<file path="src/rtl/comparator_serial_nbit_pkg.sv">
// Shared definitions for the serial magnitude comparator: FSM encodings,
// slice-count helper and the registered result flag bundle.
package comparator_serial_nbit_pkg;

  localparam logic [1:0] ST_IDLE = 2'd0;
  localparam logic [1:0] ST_RUN  = 2'd1;
  localparam logic [1:0] ST_DONE = 2'd2;

  function automatic int ceil_div(input int n, input int k);
    return (n + k - 1) / k;
  endfunction

  typedef struct packed {
    logic smaller;
    logic equal;
    logic greater;
  } cmp_flags_t;

endpackage

</file>
<file path="src/rtl/comparator_serial_nbit_if.sv">
// Request/result bundle for comparator_serial_nbit, including FSM state for observation.
interface comparator_serial_nbit_if #(parameter int N = 12);

  // start is a request that is taken only while busy=0 (IDLE or DONE); a, b and
  // signed_mode are sampled on that same edge. done pulses for one cycle and the
  // smaller/equal/greater flags stay valid from then until the next done or reset.
  logic         start;
  logic [N-1:0] a;
  logic [N-1:0] b;
  logic         signed_mode;
  logic         busy;
  logic         done;
  logic         smaller;
  logic         equal;
  logic         greater;
  logic [1:0]   state;

  modport master (
    output start, a, b, signed_mode,
    input  busy, done, smaller, equal, greater, state
  );

  modport slave (
    input  start, a, b, signed_mode,
    output busy, done, smaller, equal, greater, state
  );

endinterface

</file>
<file path="src/rtl/comparator_nbit.sv">
// Combinational N-bit unsigned magnitude comparator, reused as the per-slice compare.
module comparator_nbit #(
    parameter int N = 4
) (
    input  logic [N-1:0] a,
    input  logic [N-1:0] b,
    output logic         smaller,
    output logic         equal,
    output logic         greater
);

    assign smaller = (a < b);
    assign equal   = (a == b);
    assign greater = (a > b);

endmodule

</file>
<file path="src/rtl/comparator_serial_nbit.sv">
// Multi-cycle MSB-first magnitude comparator: K bits per clock, optional signed
// mode (offset binary) and optional early exit on the first differing slice.
module comparator_serial_nbit
  import comparator_serial_nbit_pkg::*;
#(
    parameter int N          = 12,
    parameter int K          = 4,
    parameter bit SIGNED_EN  = 1'b1,
    parameter bit EARLY_EXIT = 1'b1
) (
    input  logic                  clk,
    input  logic                  reset,
    comparator_serial_nbit_if.slave bus
);

    localparam int S  = ceil_div(N, K);
    localparam int W  = S * K;
    localparam int CW = $clog2(S + 1);

    logic [1:0]    state;
    logic [W-1:0]  sh_a, sh_b;
    logic [CW-1:0] cnt;
    logic          decided, r_lt, r_gt;
    cmp_flags_t    res;

    logic [N-1:0]  a_in, b_in;
    logic          sl_lt, sl_eq, sl_gt;
    logic          last, fin, nx_lt, nx_gt;

    // Flipping both sign bits maps two's complement onto an order-preserving unsigned range.
    always_comb begin
        a_in = bus.a;
        b_in = bus.b;
        if (SIGNED_EN && bus.signed_mode) begin
            a_in[N-1] = ~bus.a[N-1];
            b_in[N-1] = ~bus.b[N-1];
        end
    end

    comparator_nbit #(.N(K)) u_slice (
        .a       (sh_a[W-1 -: K]),
        .b       (sh_b[W-1 -: K]),
        .smaller (sl_lt),
        .equal   (sl_eq),
        .greater (sl_gt)
    );

    assign last  = (cnt == CW'(S - 1));
    assign fin   = last || (EARLY_EXIT && !sl_eq);
    assign nx_lt = decided ? r_lt : (!sl_eq && sl_lt);
    assign nx_gt = decided ? r_gt : (!sl_eq && sl_gt);

    always_ff @(posedge clk or posedge reset) begin
        if (reset) begin
            state   <= ST_IDLE;
            sh_a    <= '0;
            sh_b    <= '0;
            cnt     <= '0;
            decided <= 1'b0;
            r_lt    <= 1'b0;
            r_gt    <= 1'b0;
            res     <= '0;
        end else begin
            case (state)
                ST_RUN: begin
                    sh_a <= sh_a << K;
                    sh_b <= sh_b << K;
                    cnt  <= cnt + 1'b1;
                    if (!decided && !sl_eq) begin
                        decided <= 1'b1;
                        r_lt    <= sl_lt;
                        r_gt    <= sl_gt;
                    end
                    if (fin) begin
                        state       <= ST_DONE;
                        res.smaller <= nx_lt;
                        res.greater <= nx_gt;
                        res.equal   <= !(nx_lt || nx_gt);
                    end
                end
                default: begin
                    // IDLE and DONE both accept a new request; padding zeros sit below the operands.
                    if (bus.start) begin
                        sh_a    <= W'(a_in) << (W - N);
                        sh_b    <= W'(b_in) << (W - N);
                        cnt     <= '0;
                        decided <= 1'b0;
                        r_lt    <= 1'b0;
                        r_gt    <= 1'b0;
                        state   <= ST_RUN;
                    end else begin
                        state   <= ST_IDLE;
                    end
                end
            endcase
        end
    end

    assign bus.busy    = (state == ST_RUN);
    assign bus.done    = (state == ST_DONE);
    assign bus.smaller = res.smaller;
    assign bus.equal   = res.equal;
    assign bus.greater = res.greater;
    assign bus.state   = state;

endmodule
</file>
<file path="src/flat_wrapper.sv">
// flat-port wrapper written by rule: the top's interface ports become plain ports
module comparator_serial_nbit_flat import comparator_serial_nbit_pkg::*;
#(
    parameter int N          = 12,
    parameter int K          = 4,
    parameter bit SIGNED_EN  = 1'b1,
    parameter bit EARLY_EXIT = 1'b1
)
  (clk, reset, bus_start, bus_a, bus_b, bus_signed_mode, bus_busy, bus_done, bus_smaller, bus_equal, bus_greater, bus_state);
  comparator_serial_nbit_if #(.N(N)) bus_i ();
  input  logic clk;
  input  logic reset;
  input wire logic [$bits(bus_i.start)-1:0] bus_start;
  input wire logic [$bits(bus_i.a)-1:0] bus_a;
  input wire logic [$bits(bus_i.b)-1:0] bus_b;
  input wire logic [$bits(bus_i.signed_mode)-1:0] bus_signed_mode;
  output wire logic [$bits(bus_i.busy)-1:0] bus_busy;
  output wire logic [$bits(bus_i.done)-1:0] bus_done;
  output wire logic [$bits(bus_i.smaller)-1:0] bus_smaller;
  output wire logic [$bits(bus_i.equal)-1:0] bus_equal;
  output wire logic [$bits(bus_i.greater)-1:0] bus_greater;
  output wire logic [$bits(bus_i.state)-1:0] bus_state;
  assign bus_i.start = bus_start;
  assign bus_i.a = bus_a;
  assign bus_i.b = bus_b;
  assign bus_i.signed_mode = bus_signed_mode;
  assign bus_busy = bus_i.busy;
  assign bus_done = bus_i.done;
  assign bus_smaller = bus_i.smaller;
  assign bus_equal = bus_i.equal;
  assign bus_greater = bus_i.greater;
  assign bus_state = bus_i.state;
  comparator_serial_nbit #(.N(N), .K(K), .SIGNED_EN(SIGNED_EN), .EARLY_EXIT(EARLY_EXIT)) u_core (.clk(clk), .reset(reset), .bus(bus_i));
endmodule
</file>
<file path="config.mk">
export PLATFORM = ihp-sg13g2
export DESIGN_NAME = comparator_serial_nbit_flat
export DESIGN_NICKNAME = d
export VERILOG_FILES = /design/src/rtl/comparator_serial_nbit_pkg.sv /design/src/rtl/comparator_serial_nbit_if.sv /design/src/rtl/comparator_nbit.sv /design/src/rtl/comparator_serial_nbit.sv /design/src/flat_wrapper.sv
export SDC_FILE = /design/constraint.sdc
export NUM_CORES = 1
export LEC_CHECK = 0
export ABC_AREA = 1
export BUFFER_PORTS_ARGS = -buffer_cell sg13g2_buf_2
export CAP_MARGIN = 20
export CORE_UTILIZATION = 53
export CTS_BUF_LIST = sg13g2_buf_4 sg13g2_buf_8
export CTS_CLUSTER_DIAMETER = 60
export DETAILED_ROUTE_END_ITERATION = 7
export GPL_TIMING_DRIVEN = 0
export HOLD_SLACK_MARGIN = 0.12
export PLACE_DENSITY = 0.89
export SETUP_SLACK_MARGIN = 0.02
export SLEW_MARGIN = 0
export SYNTH_ARGS = -nofsm -noshare
export SYNTH_HDL_FRONTEND = slang
export SYNTH_HIERARCHICAL = 1
export SYNTH_SLANG_ARGS = --single-unit
export TNS_END_PERCENT = 50
</file>
<file path="constraint.sdc">
create_clock -name clk -period 2.61 [get_ports clk]
set_clock_uncertainty 0.15 [all_clocks]
set_input_delay 0.261 -clock clk [delete_from_list [all_inputs] [get_ports clk]]
set_output_delay 0.261 -clock clk [all_outputs]
set_load 0.05 [all_outputs]
</file>
[Yosys cells after proc, flatten, opt, wreduce, memory -nomap -nowiden]
Index checks and enable logic that the tools add are counted.
Storage, ports and cells
  register bits: 34
  bits of input ports: 28
  logic and storage cells: 52
Operators by class
  add/subtract/negate cells: 1
  $lt $le $gt $ge: 2
  equality and inequality tests: 6
  muxes and demuxes: 20
  bitwise operators: 2
  reduce and logical (&&, ||, !) cells: 11
Operator list (number)
  12-bit 2-to-1 mux: 4
  1-bit 2-to-1 mux: 12
  2-bit 2-to-1 mux: 4
  2-bit == test (second input constant): 2
  4-bit == test: 1
  4-bit greater-than comparator: 1
  4-bit less-than comparator: 1
  2-bit by 1-bit inequality test with 1-bit output (second input constant): 2
  2-bit AND reduction: 2
  1-bit logical AND: 3
  1-bit logical NOT: 3
  2-bit by 1-bit adder with 2-bit output (second input constant): 1
  2-bit by 1-bit == test with 1-bit output (second input constant): 1
  1-bit logical OR: 2
  1-bit NOT: 2
  2-bit nonzero test: 1

[Depth between registers and ports, before layout]
Gate-level depths: netlist of run 1.
  depth in word-level cells: 6
  gate-level depth with buffers: 12
  gate-level depth less buffers: 12

[Modules after synthesis]
Netlist of run 1, hierarchy kept.
Modules (own cells, without submodules)
  comparator_serial_nbit: times used 1, cells an instance 173, area each 2832.3 sq um
  comparator_nbit: times used 1, cells an instance 29, area each 268.5 sq um

[Least setup slack after synthesis of run 1]
OpenSTA, ideal clock, no wires.
  path kind: reg-to-reg
  start point: register u_core.sh_a[11]
  end point: register u_core.r_gt
  arrival: 0.917 ns
  required time: 2.342 ns
  path slack: 1.425 ns
  stages on the path, launching flop included: 9
  path buffers: 0
  clock period less this slack: 1.185 ns
  path through: dfrbpq_1 -> xnor2_1 -> nand2_2 -> nor3_1 -> nor2_1 -> nor2b_1 -> nor2_1 -> nand2_1 -> nand2_1
On the way
  cells in the longest elaborated chain, start to end: 5
Ends and longest elaborated chain
  start, declared: line comparator_serial_nbit.sv:21  | logic [W-1:0] sh_a, sh_b;
  start signal, assigned: line comparator_serial_nbit.sv:66  | sh_a <= sh_a << K;
  start signal, assigned: line comparator_serial_nbit.sv:84  | sh_a <= W'(a_in) << (W - N);
  4-bit == test: line comparator_nbit.sv:13  | assign equal = (a == b);
  via u_core.sl_eq: line comparator_serial_nbit.sv:27  | logic sl_lt, sl_eq, sl_gt;
  1-bit logical NOT: line comparator_serial_nbit.sv:69  | if (!decided && !sl_eq) begin
  1-bit logical AND: line comparator_serial_nbit.sv:69
  2-bit by 1-bit inequality test with 1-bit output (no source line)
  2-bit AND reduction (no source line)
  end signal, assigned: line comparator_serial_nbit.sv:72  | r_gt <= sl_gt;
  end, declared: line comparator_serial_nbit.sv:23  | logic decided, r_lt, r_gt;
The timed path passes the listed nets, and every way through them passes these cells. The select of a mux whose other input is x is not followed.
A chain may end at the register's enable or synchronous reset.

[Worst setup path after layout of run 1]
  start point: register u_core.state[0], in the netlist u_core/bus.state[0]
  end point: output port bus_busy
On the way
  cells in the longest elaborated chain, start to end: 1
Ends and longest elaborated chain
  start, declared: line comparator_serial_nbit.sv:20  | logic [1:0] state;
  start signal, assigned: line comparator_serial_nbit.sv:55  | state <= ST_IDLE;
  start signal, assigned: line comparator_serial_nbit.sv:75  | state <= ST_DONE;
  start signal, assigned: line comparator_serial_nbit.sv:90  | state <= ST_RUN;
  2-bit by 1-bit == test with 1-bit output: line comparator_serial_nbit.sv:99  | assign bus.busy = (state == ST_RUN);
  end, declared: line flat_wrapper.sv:17  | output wire logic [$bits(bus_i.busy)-1:0] bus_busy;
No other way between the ends.

==> metrics.md, run 1 <==
| Metric | Value |
|---|---|
| Status | finished, final reports clean |
| Worst min path class | reg2reg |
| Dominant cells by area after synthesis | dfrbpq_1 54%, nand2_1 18%, nand3_1 5.6% |
| Area delta synth->final | 30.7% |
| Routed len/inst | around 25 um |
| Post-detail-place hpwl | roughly 4200 um |
| Post-layout util | between 70% and 80% |
| Count of final max-slew check failures | 0 |
| Count of non-filler cells in the finished layout | approximately 290 |
| Placed cell count | between 200 and 250 |
| Vias in the first global route | 1714 |
| Clock root cell | buf_4 |
| Initial antenna violation count | 0 |
| Worst reg-to-reg setup slack | ~0.96 ns |
| Gpl congestion | 0.485 |
| Count of cell types in the netlist | 22 |
| Top Usage Layer GRT | Metal2 |
| Global routing usage on Metal3 | 10.7% |
| Share of the synthesized area in the top cell type | between 50% and 60% |
| TNS Setup | 0 ns |
| Worst-skew pair later-pin latency | around 0.22 ns |
| Cell Rows | 19 |
| Well Taps | 0 |
| Part of the cycle the worst path needs | just over 70% |
| Max FO, Critical Path | 8 |
| Final net count | between 300 and 400 |
| Metal2 usage | 24.8% |
| CP endpoint kind | primary output |
| Crit path kind | reg2out |
| Initial DRT Pass Iterations | 4 |
| Max Freq | roughly 530 MHz |
| P_leak | 124 nW |
| Synthesized area per cell | about 15 sq um |
| CTS tree | built |
| Sequential share of the synthesized area | a little over half |
| Drc violations | 0 |
| Cell area after synthesis | around 3100 sq um |
| Ant diodes | 0 |
| Ports | 35 |
| Number of synthesized register bits | 34 |
| Top cell type by total area after synthesis | dfrbpq_1 |
| Max-fanout violation count | 0 |
| Gr ovfl total | 0 |
| Final worst slack | 0.736 ns |
| Final min period | approximately 1.9 ns |
| Dpl ws | ~1.1 ns |
| Die Wd | about 110 um |
| Fraction of layout cells with a size suffix above 1 | between 20% and 30% |
| Power, Total | 2.15 mW |
| Net count after synthesis | 230 |
| Critical Path Source Type | register |
| Final setup viols | 0 |
| Post-synthesis cell count | slightly above 200 |
| Hold buffers post-CTS | 24 |
| DR vias/cell | roughly 6 |
| Slew margin rel. | roughly 89% |
| Clock Sinks | 34 |
| First-pass GRT wire length | roughly 12000 um |
| Least-Margin Pin Slew | 0.269 ns |
| Initial Utilization | 56.9% |
| Arrival @ worst endpoint | between 1 and 1.5 ns |
| Final wirelength | slightly above 7000 um |
| Final ANT Viol Nets | 0 |
| PwrDens | around 530 nW/um^2 |
| Clock transition at path regs | around 0.05 ns |
| YS warnings | 5 |
| Die footprint | about 12000 sq um |
| GRT Resource Usage Total | around 8.6% |
| CTS Buffer Depth | 2 |
| Vias post-DR | between 1500 and 2000 |
| CTS Buf Count | 9 |
| Setup Buffers After CTS | 0 |
| Max Cap Viol | 0 |
| Final Hold Viols | 0 |
| Metal4 global-route usage | less than 1% |
| Die Y | approximately 110 um |
| RSZ-0062 raised after global routing | false |
| Worst vdd ir | about 0.0057 V |
| H-tree depth | 3 |
| Post-CTS Resized | 0 |
| Initial drt markers | between 100 and 150 |
| CP required | about 2.2 ns |
| Pin count of the biggest net entering global routing | 9 |
| Port bufs | 34 |
| Core ar. | roughly 5400 sq um |
registers in the layout, indices dropped and copies added (netlist names):
name                flops
u_core/bus.equal        1
u_core/bus.greater      1
u_core/bus.smaller      1
u_core/bus.state        2
u_core/cnt              2
u_core/decided          1
u_core/r_gt             1
u_core/r_lt             1
u_core/sh_a            12
u_core/sh_b            12
layout make-up:
cell class | count | area, sq um
Buffer | 5 | 109
Clock buffer | 9 | 131
Clock inverter | 6 | 32.7
Fill cell | 209 | 1400
Inverter | 19 | 125
Multi-Input combinational cell | 144 | 1200
Sequential cell | 34 | 1670
Timing Repair Buffer | 70 | 787
kinds of logic after synthesis:
| group | synth area share, % |
|---|---|
| compound gates | 4.74 |
| xor+xnor | 2.81 |
| buf+inv | 7.55 |
| flops | 53.7 |
| simple gates | 31.2 |
metrics by stage:
stage / hold WS [ns] / instance area [sq um]
3_5_place_dp: 0.127 / 3500
3_3_place_gp: 0.121 / 3410
2_1_floorplan: 0.111 / 3100
6_report: 0.149 / 4050
5_1_grt: 0.148 / 4050
4_1_cts: 0.138 / 4050
placed cells by master (no fill, tap or decap):
cell	instances
nand2_1	77
nand2_2	4
buf_1	12
nor2b_1	3
xor2_1	4
inv_1	21
nand3_1	19
buf_8	4
dfrbpq_1	34
buf_4	10
dlygate4sd3_1	24
nand3b_1	1
nor2_2	1
inv_2	2
a21oi_2	2
nor2_1	14
xnor2_1	2
nor2b_2	1
o21ai_1	11
nand2b_1	2
buf_2	34
nor3_1	1
inv_8	1
inv_4	1
a21oi_1	2
worst max-delay path, cell delays in order, from the launching register on:
cell      delay, ns
dfrbpq_1       0.22
nand2_2        0.15
inv_2          0.07
buf_4          0.10
buf_1          0.19
buf_8          0.13
buf_1          0.17
buf_2          0.20
layer usage:
layer   wire [um]  vias up
Metal5          0        -
Metal4        640        0
Metal3       2640      109
Metal2       3920      784
Metal1          -      822
cell usage after synthesis, drive strengths merged:
| master | instances |
|---|---|
| xor2 | 4 |
| buf | 5 |
| nand2 | 81 |
| nand3 | 19 |
| nor3 | 1 |
| a21oi | 4 |
| nor2 | 15 |
| o21ai | 11 |
| dfrbpq | 34 |
| nand3b | 1 |
| inv | 19 |
| nor2b | 4 |
| xnor2 | 2 |
| nand2b | 2 |
final timing paths:
check                                       end                 from  cells past startpoint
worst min register to register    u_core/cnt[1]        u_core/cnt[1]                      1
worst min-delay path              u_core/cnt[1]        u_core/cnt[1]                      1
min in group asynchronous       u_core/sh_b[11]                reset                      3
worst max-delay path                   bus_busy  u_core/bus.state[0]                      7
worst max register to register   u_core/sh_b[6]  u_core/bus.state[0]                      9
max in group asynchronous        u_core/sh_a[6]                reset                      5
power by group:
group / internal, mW / switching, mW
registers: 1.01 / 0.105
logic: 0.304 / 0.458
clock network: 0.133 / 0.135
Power figures use the tool's default switching activity.
==> inputs of run 2 (changes only) <==
- CORE_UTILIZATION: 53 -> 51
- PLACE_DENSITY: 0.89 -> 0.9
- clock period: 2.61 -> 1.6 ns (I/O delays scaled with it)
==> run 2 against run 1 <==
Compared with the run above: critical path depth rose by 2; register-to-register slack got worse by 0.89 ns; non-clock buffer count rose by 15; design area rose by 5.4%; clock power rose by 62%; first-iteration DRC count rose by 4.5%; via count rose by 0.52%; count of clock-buffer cells in the layout did not move; wire length did not move; final cell count rose by 5.2%; core utilization fell by 1.3 points; sequential power rose by 63%; largest cell class unchanged; largest power group unchanged; highest routed layer unchanged.
==> metrics.md, run 2 (same netlist as run 1, synthesis figures left out) <==
| Metric | Value |
|---|---|
| FF+latch area | 1670 sq um |
| Gr ovfl total | 0 |
| Port bufs | 34 |
| Cell Rows | 20 |
| Fraction of layout cells with a size suffix above 1 | 21.5% |
| Ports | 35 |
| CTS Buf Count | 9 |
| Crit path kind | reg2reg |
| Initial DRT Pass Iterations | 4 |
| Ant diodes | 0 |
| GRT Resource Usage Total | approximately 8% |
| Final net count | around 330 |
| Worst reg-to-reg setup slack | around 0.07 ns |
| RSZ-0062 raised after global routing | true |
| Vias post-DR | between 1500 and 2000 |
| Max FO, Critical Path | 8 |
| Die Wd | roughly 110 um |
| Final wirelength | 7190 um |
| Area delta synth->final | 37.7% |
| Commonest non-fill, non-tap cell in the layout | nand2_1 |
| Critical Path Source Type | register |
| CTS tree | built |
| Arrival @ worst endpoint | about 1.5 ns |
| Final setup viols | 0 |
| Power, Total | 3.65 mW |
| P_leak | approximately 140 nW |
| Final ANT Viol Nets | 0 |
| Worst min path class | in2reg |
| First-pass GRT wire length | approximately 11000 um |
| Max Cap Viol | 0 |
| Post-layout util | 73.1% |
| CP endpoint kind | register |
| Area occupied by multi-input gates | 1210 sq um |
| Final Hold Viols | 0 |
| Gpl congestion | 0.467 |
| Worst vdd ir | between 0.005 and 0.006 V |
| Final worst slack | between 0.07 and 0.08 ns |
| Clock transition at path regs | ~0.050 ns |
| Commonest non-fill, non-tap cells in the layout | 77 x nand2_1, 36 x buf_2, 34 x dlygate4sd3_1 |
| Die Y | about 110 um |
| Die footprint | roughly 13000 sq um |
| Dpl ws | about 0.035 ns |
| CTS Buffer Depth | 2 |
| Fillers | 236 |
| PwrDens | ~850 nW/um^2 |
| Clock Sinks | 34 |
| H-tree depth | 3 |
| Max Freq | 654 MHz |
| Pin count of the biggest net entering global routing | 9 |
| Vias in the first global route | roughly 1700 |
| CP required | 1.55 ns |
| Clock root cell | buf_4 |
| Least-Margin Pin Slew | around 0.25 ns |
| Worst-skew pair later-pin latency | 0.22 ns |
| Part of the cycle the worst path needs | about 96% |
| Core ar. | about 5800 sq um |
| Status | finished, final reports clean |
| Final min period | about 1.5 ns |
| Initial antenna violation count | 0 |
| Initial Utilization | between 50% and 60% |
| Count of final max-slew check failures | 0 |
| Routed len/inst | 23.8 um |
| Initial drt markers | around 140 |
| Max-fanout violation count | 0 |
| DR vias/cell | 5.71 |
| Well Taps | 0 |
| Drc violations | 0 |
| Largest regs | u_core/sh_a x12, u_core/sh_b x12 |
| Slew margin rel. | roughly 90% |
| Post-detail-place hpwl | roughly 4500 um |
## run 2: changes by cell type in the layout (fill, tap and decap cells not counted), sizes merged
cell	previous run	this run
buf	60	65
dlygate4sd3	24	34
## run 2: worst paths after layout
kind | startpoint | endpoint | depth (start not counted)
min in group asynchronous | reset | u_core/sh_b[11] | 3
setup / recovery | u_core/bus.state[1] | u_core/sh_b[0] | 9
hold reg to reg | u_core/sh_b[2] | u_core/sh_b[2] | 2
setup reg to reg | u_core/bus.state[1] | u_core/sh_b[0] | 9
hold / removal | bus_start | u_core/sh_a[0] | 4
max in group asynchronous | reset | u_core/sh_a[2] | 5
## run 2: worst max-delay path, stage by stage, from the launching register on
cell and delay, ns:
dfrbpq_2 0.21, inv_4 0.03, nand2_2 0.07, buf_1 0.10
inv_2 0.04, nor2_2 0.18, buf_8 0.13, nand2_1 0.06
o21ai_1 0.05, dlygate4sd3_1 0.39
## run 2: metrics by stage
stage | std cells | cell area, sq um | TNS, ns | hold WS [ns]
after global routing | 302 | 4270 | -0.000524 | 0.121
after floorplan | 202 | 3100 | 0 | 0.111
after global placement | 236 | 3410 | 0 | 0.122
final | 302 | 4270 | 0 | 0.124
after detailed placement | 248 | 3500 | 0 | 0.132
after CTS | 297 | 4220 | 0 | 0.144
## run 2: metal layers
metal	global-route usage, %	wire [um]	up-vias
Metal1	-	-	855
Metal3	10.3	2550	85
Metal5	0	0	-
Metal2	24.1	4110	784
Metal4	0.266	538	0
## run 2: report_power, final
group | internal (mW) | switching [mW] | total, mW
logic | 0.605 | 0.776 | 1.38
registers | 1.66 | 0.172 | 1.83
clock network | 0.217 | 0.220 | 0.437
total | 2.48 | 1.17 | 3.65
## run 2: final cells by class
type	count	area share, %
clock buffers	9	3.06
multi-input cells	144	28.3
inverters	19	2.93
clock inverters	6	0.765
repair buffers	85	23.4
flip-flops and latches	34	39.0
plain buffers	5	2.55
## run 2: what timing repair did
item,CTS,global route
gates resized for setup,1,5
endpoints found under the setup margin,1,17
setup buffers,0,5
endpoints found under the hold margin,24,0
pin swaps,0,1
hold buffers,34,0
==> inputs of run 3 (changes only) <==
- CORE_UTILIZATION: 51 -> 53
- PLACE_DENSITY: 0.9 -> 0.89
- clock period: 1.6 -> 1.8 ns (I/O delays scaled with it)
==> run 3 against run 2 <==
Compared with the run above: global-route usage rose by 1.9 points; non-clock buffer count fell by 5; setup slack improved by 0.045 ns; worst hold slack improved by 0.030 ns; via count rose by 9.2%; count of clock-buffer cells in the layout did not move; largest cell class unchanged; maximum frequency fell by 9.2%; design area fell by 1.1%.
==> metrics.md, run 3 (same netlist as run 1, synthesis figures left out) <==
| Metric | Value |
|---|---|
| Core ar. | 5450 sq um |
| GRT Resource Usage Total | a little over 10% |
| Initial Utilization | between 50% and 60% |
| Fillers | approximately 170 |
| Crit path kind | reg2reg |
| Metal3 wire length | ~3100 um |
| Seq pwr share | slightly below 50% |
| First-pass GRT wire length | ~13000 um |
| Port bufs | 34 |
| Commonest non-fill, non-tap cell in the layout | nand2_1 |
| R2R depth | 9 |
| Max Freq | around 590 MHz |
| Die Wd | around 110 um |
| Slowest Stage Delay on Critical Path | 0.42 ns |
| Gr ovfl total | 0 |
| Initial drt markers | ~310 |
| Arrival @ worst endpoint | about 1.6 ns |
| Well Taps | 0 |
| Worst-skew pair later-pin latency | around 0.22 ns |
| Initial antenna violation count | 0 |
| Setup Buffers After CTS | 0 |
| Crit path max-delay family | buffers and inverters |
| Clock Sinks | 34 |
| CTS tree | built |
| Final min period | roughly 1.7 ns |
| Vias post-DR | approximately 1900 |
| Critical path launch point | u_core/bus.state[1] |
| Highest metal used | Metal5 |
| Initial DRT Pass Iterations | 4 |
| Post-layout util | just under 80% |
| Die Y | between 100 and 150 um |
| PwrDens | just under 800 nW/um^2 |
| Die footprint | roughly 12000 sq um |
| Worst r2r src | u_core/bus.state[1] |
| Clock transition at path regs | 0.04 ns |
| Worst min path class | reg2reg |
| CP required | 1.75 ns |
| Fraction of layout cells with a size suffix above 1 | roughly a fifth |
| Metal4 wire len | 1230 um |
| Final net count | around 320 |
| Ports | 35 |
| DR vias/cell | 6.34 |
| Sw frac | roughly a third |
| Count of non-filler cells in the finished layout | a little under 300 |
| CTS Buf Count | 9 |
| Max FO, Critical Path | 8 |
| Critical Path End | u_core/sh_a[5] |
| Internal power | 2.19 mW |
| Metal2 Wirelength | approximately 4300 um |
| Status | finished, final reports clean |
| Count of final max-slew check failures | 0 |
| R2r endpoint | u_core/sh_a[5] |
| WP depth | 9 |
| Routed len/inst | approximately 29 um |
| Largest regs | u_core/sh_a x12, u_core/sh_b x12 |
| Pin count of the biggest net entering global routing | 9 |
| Gpl congestion | between 0.4 and 0.5 |
| Final Hold Viols | 0 |
| Final wirelength | 8680 um |
| Critical-path top delay cell | dlygate4sd3_1 |
| Ant diodes | 0 |
| Slew margin rel. | between 80% and 90% |
| Max-fanout violation count | 0 |
| P_leak | 123 nW |
| Final setup viols | 0 |
| CP endpoint kind | register |
| Crit path buf inv count | 5 |
| Placed cell count | 248 |
| Final ANT Viol Nets | 0 |
| Vias in the first global route | around 1900 |
| Max Cap Viol | 0 |
| Least-Margin Pin Slew | ~0.25 ns |
| Cell Rows | 19 |
| TNS Setup | 0 ns |
| Worst vdd ir | ~0.01 V |
| Commonest non-fill, non-tap cells in the layout | 77 x nand2_1, 35 x buf_2, 34 x dlygate4sd3_1, 34 x dfrbpq_1, 21 x inv_1 |
| Worst-path cell chain | inv_4, nand2_2, nand2_2, buf_2, inv_8, buf_1, nand2_1, nand3_1, dlygate4sd3_1 |
| Clk pwr share | about an eighth |
| Net load switching power | around 1.1 mW |
| Part of the cycle the worst path needs | 93.6% |
| Logic gate share of total power | 38.3% |
| RSZ-0062 raised after global routing | false |
| Critical Path Source Type | register |
| H-tree depth | 3 |
| Post-detail-place hpwl | about 4200 um |
| Area delta synth->final | 36.2% |
| Drc violations | 0 |
| Clock root cell | buf_4 |
| Most frequent CP cell | nand2_2 |
| CTS Buffer Depth | 2 |
| Worst reg-to-reg setup slack | 0.12 ns |
## run 3: final cells by class
class	count	area (sq um)	share of cell area, %
Buffer	5	109	2.58
Clock buffer	9	131	3.09
Clock inverter	6	32.7	0.773
Inverter	19	125	2.96
Multi-Input combinational cell	144	1200	28.4
Sequential cell	34	1670	39.4
Timing Repair Buffer	80	960	22.7
## run 3: repair_timing
item	CTS	global route
gates resized for setup	0	3
hold buffers	34	0
setup endpoints to repair	0	7
hold endpoints to repair	24	0
## run 3: power groups by stage
stage	combinational, mW	sequential (mW)	clock (mW)
6_report	1.26	1.64	0.396
5_1_grt	1.34	1.66	0.433
4_1_cts	1.14	1.61	0.377
3_5_place_dp	0.993	1.62	0
3_3_place_gp	0.927	1.61	0
2_1_floorplan	0.679	1.66	0
## run 3: how the worst min path moves through the flow
stage                     start                to  depth (start not counted)  slack, ns
6_report       u_core/bus.equal  u_core/bus.equal                          2       0.15
4_1_cts           u_core/cnt[1]     u_core/cnt[1]                          1       0.14
2_1_floorplan     u_core/cnt[1]     u_core/cnt[1]                          1       0.11
3_3_place_gp      u_core/cnt[1]     u_core/cnt[1]                          1       0.12
3_5_place_dp      u_core/cnt[1]     u_core/cnt[1]                          1       0.13
5_1_grt          u_core/sh_a[3]    u_core/sh_a[3]                          2       0.16
## run 3: metal layers
| metal | GRT usage, % | up-vias |
|---|---|---|
| Metal1 | - | 842 |
| Metal2 | 27.2 | 878 |
| Metal3 | 12.3 | 161 |
| Metal4 | 3.25 | 2 |
| Metal5 | 0 | - |
## run 3: worst reg2reg max path: stages (launching register included)
cell,delay (ns)
dfrbpq_1,0.21
inv_4,0.04
nand2_2,0.13
nand2_2,0.08
buf_2,0.17
inv_8,0.04
buf_1,0.15
nand2_1,0.08
nand3_1,0.11
dlygate4sd3_1,0.42
## run 3: through the flow
| stage | total power [mW] | hold WS, ns | area (sq um) | worst slack (ns) |
|---|---|---|---|---|
| after floorplan | 2.34 | 0.111 | 3100 | 0.615 |
| after global routing | 3.44 | 0.164 | 4220 | 0.0316 |
| final | 3.30 | 0.153 | 4220 | 0.116 |
| after detailed placement | 2.61 | 0.127 | 3500 | 0.261 |
| after global placement | 2.53 | 0.121 | 3410 | 0.426 |
| after CTS | 3.12 | 0.138 | 4210 | 0.0802 |
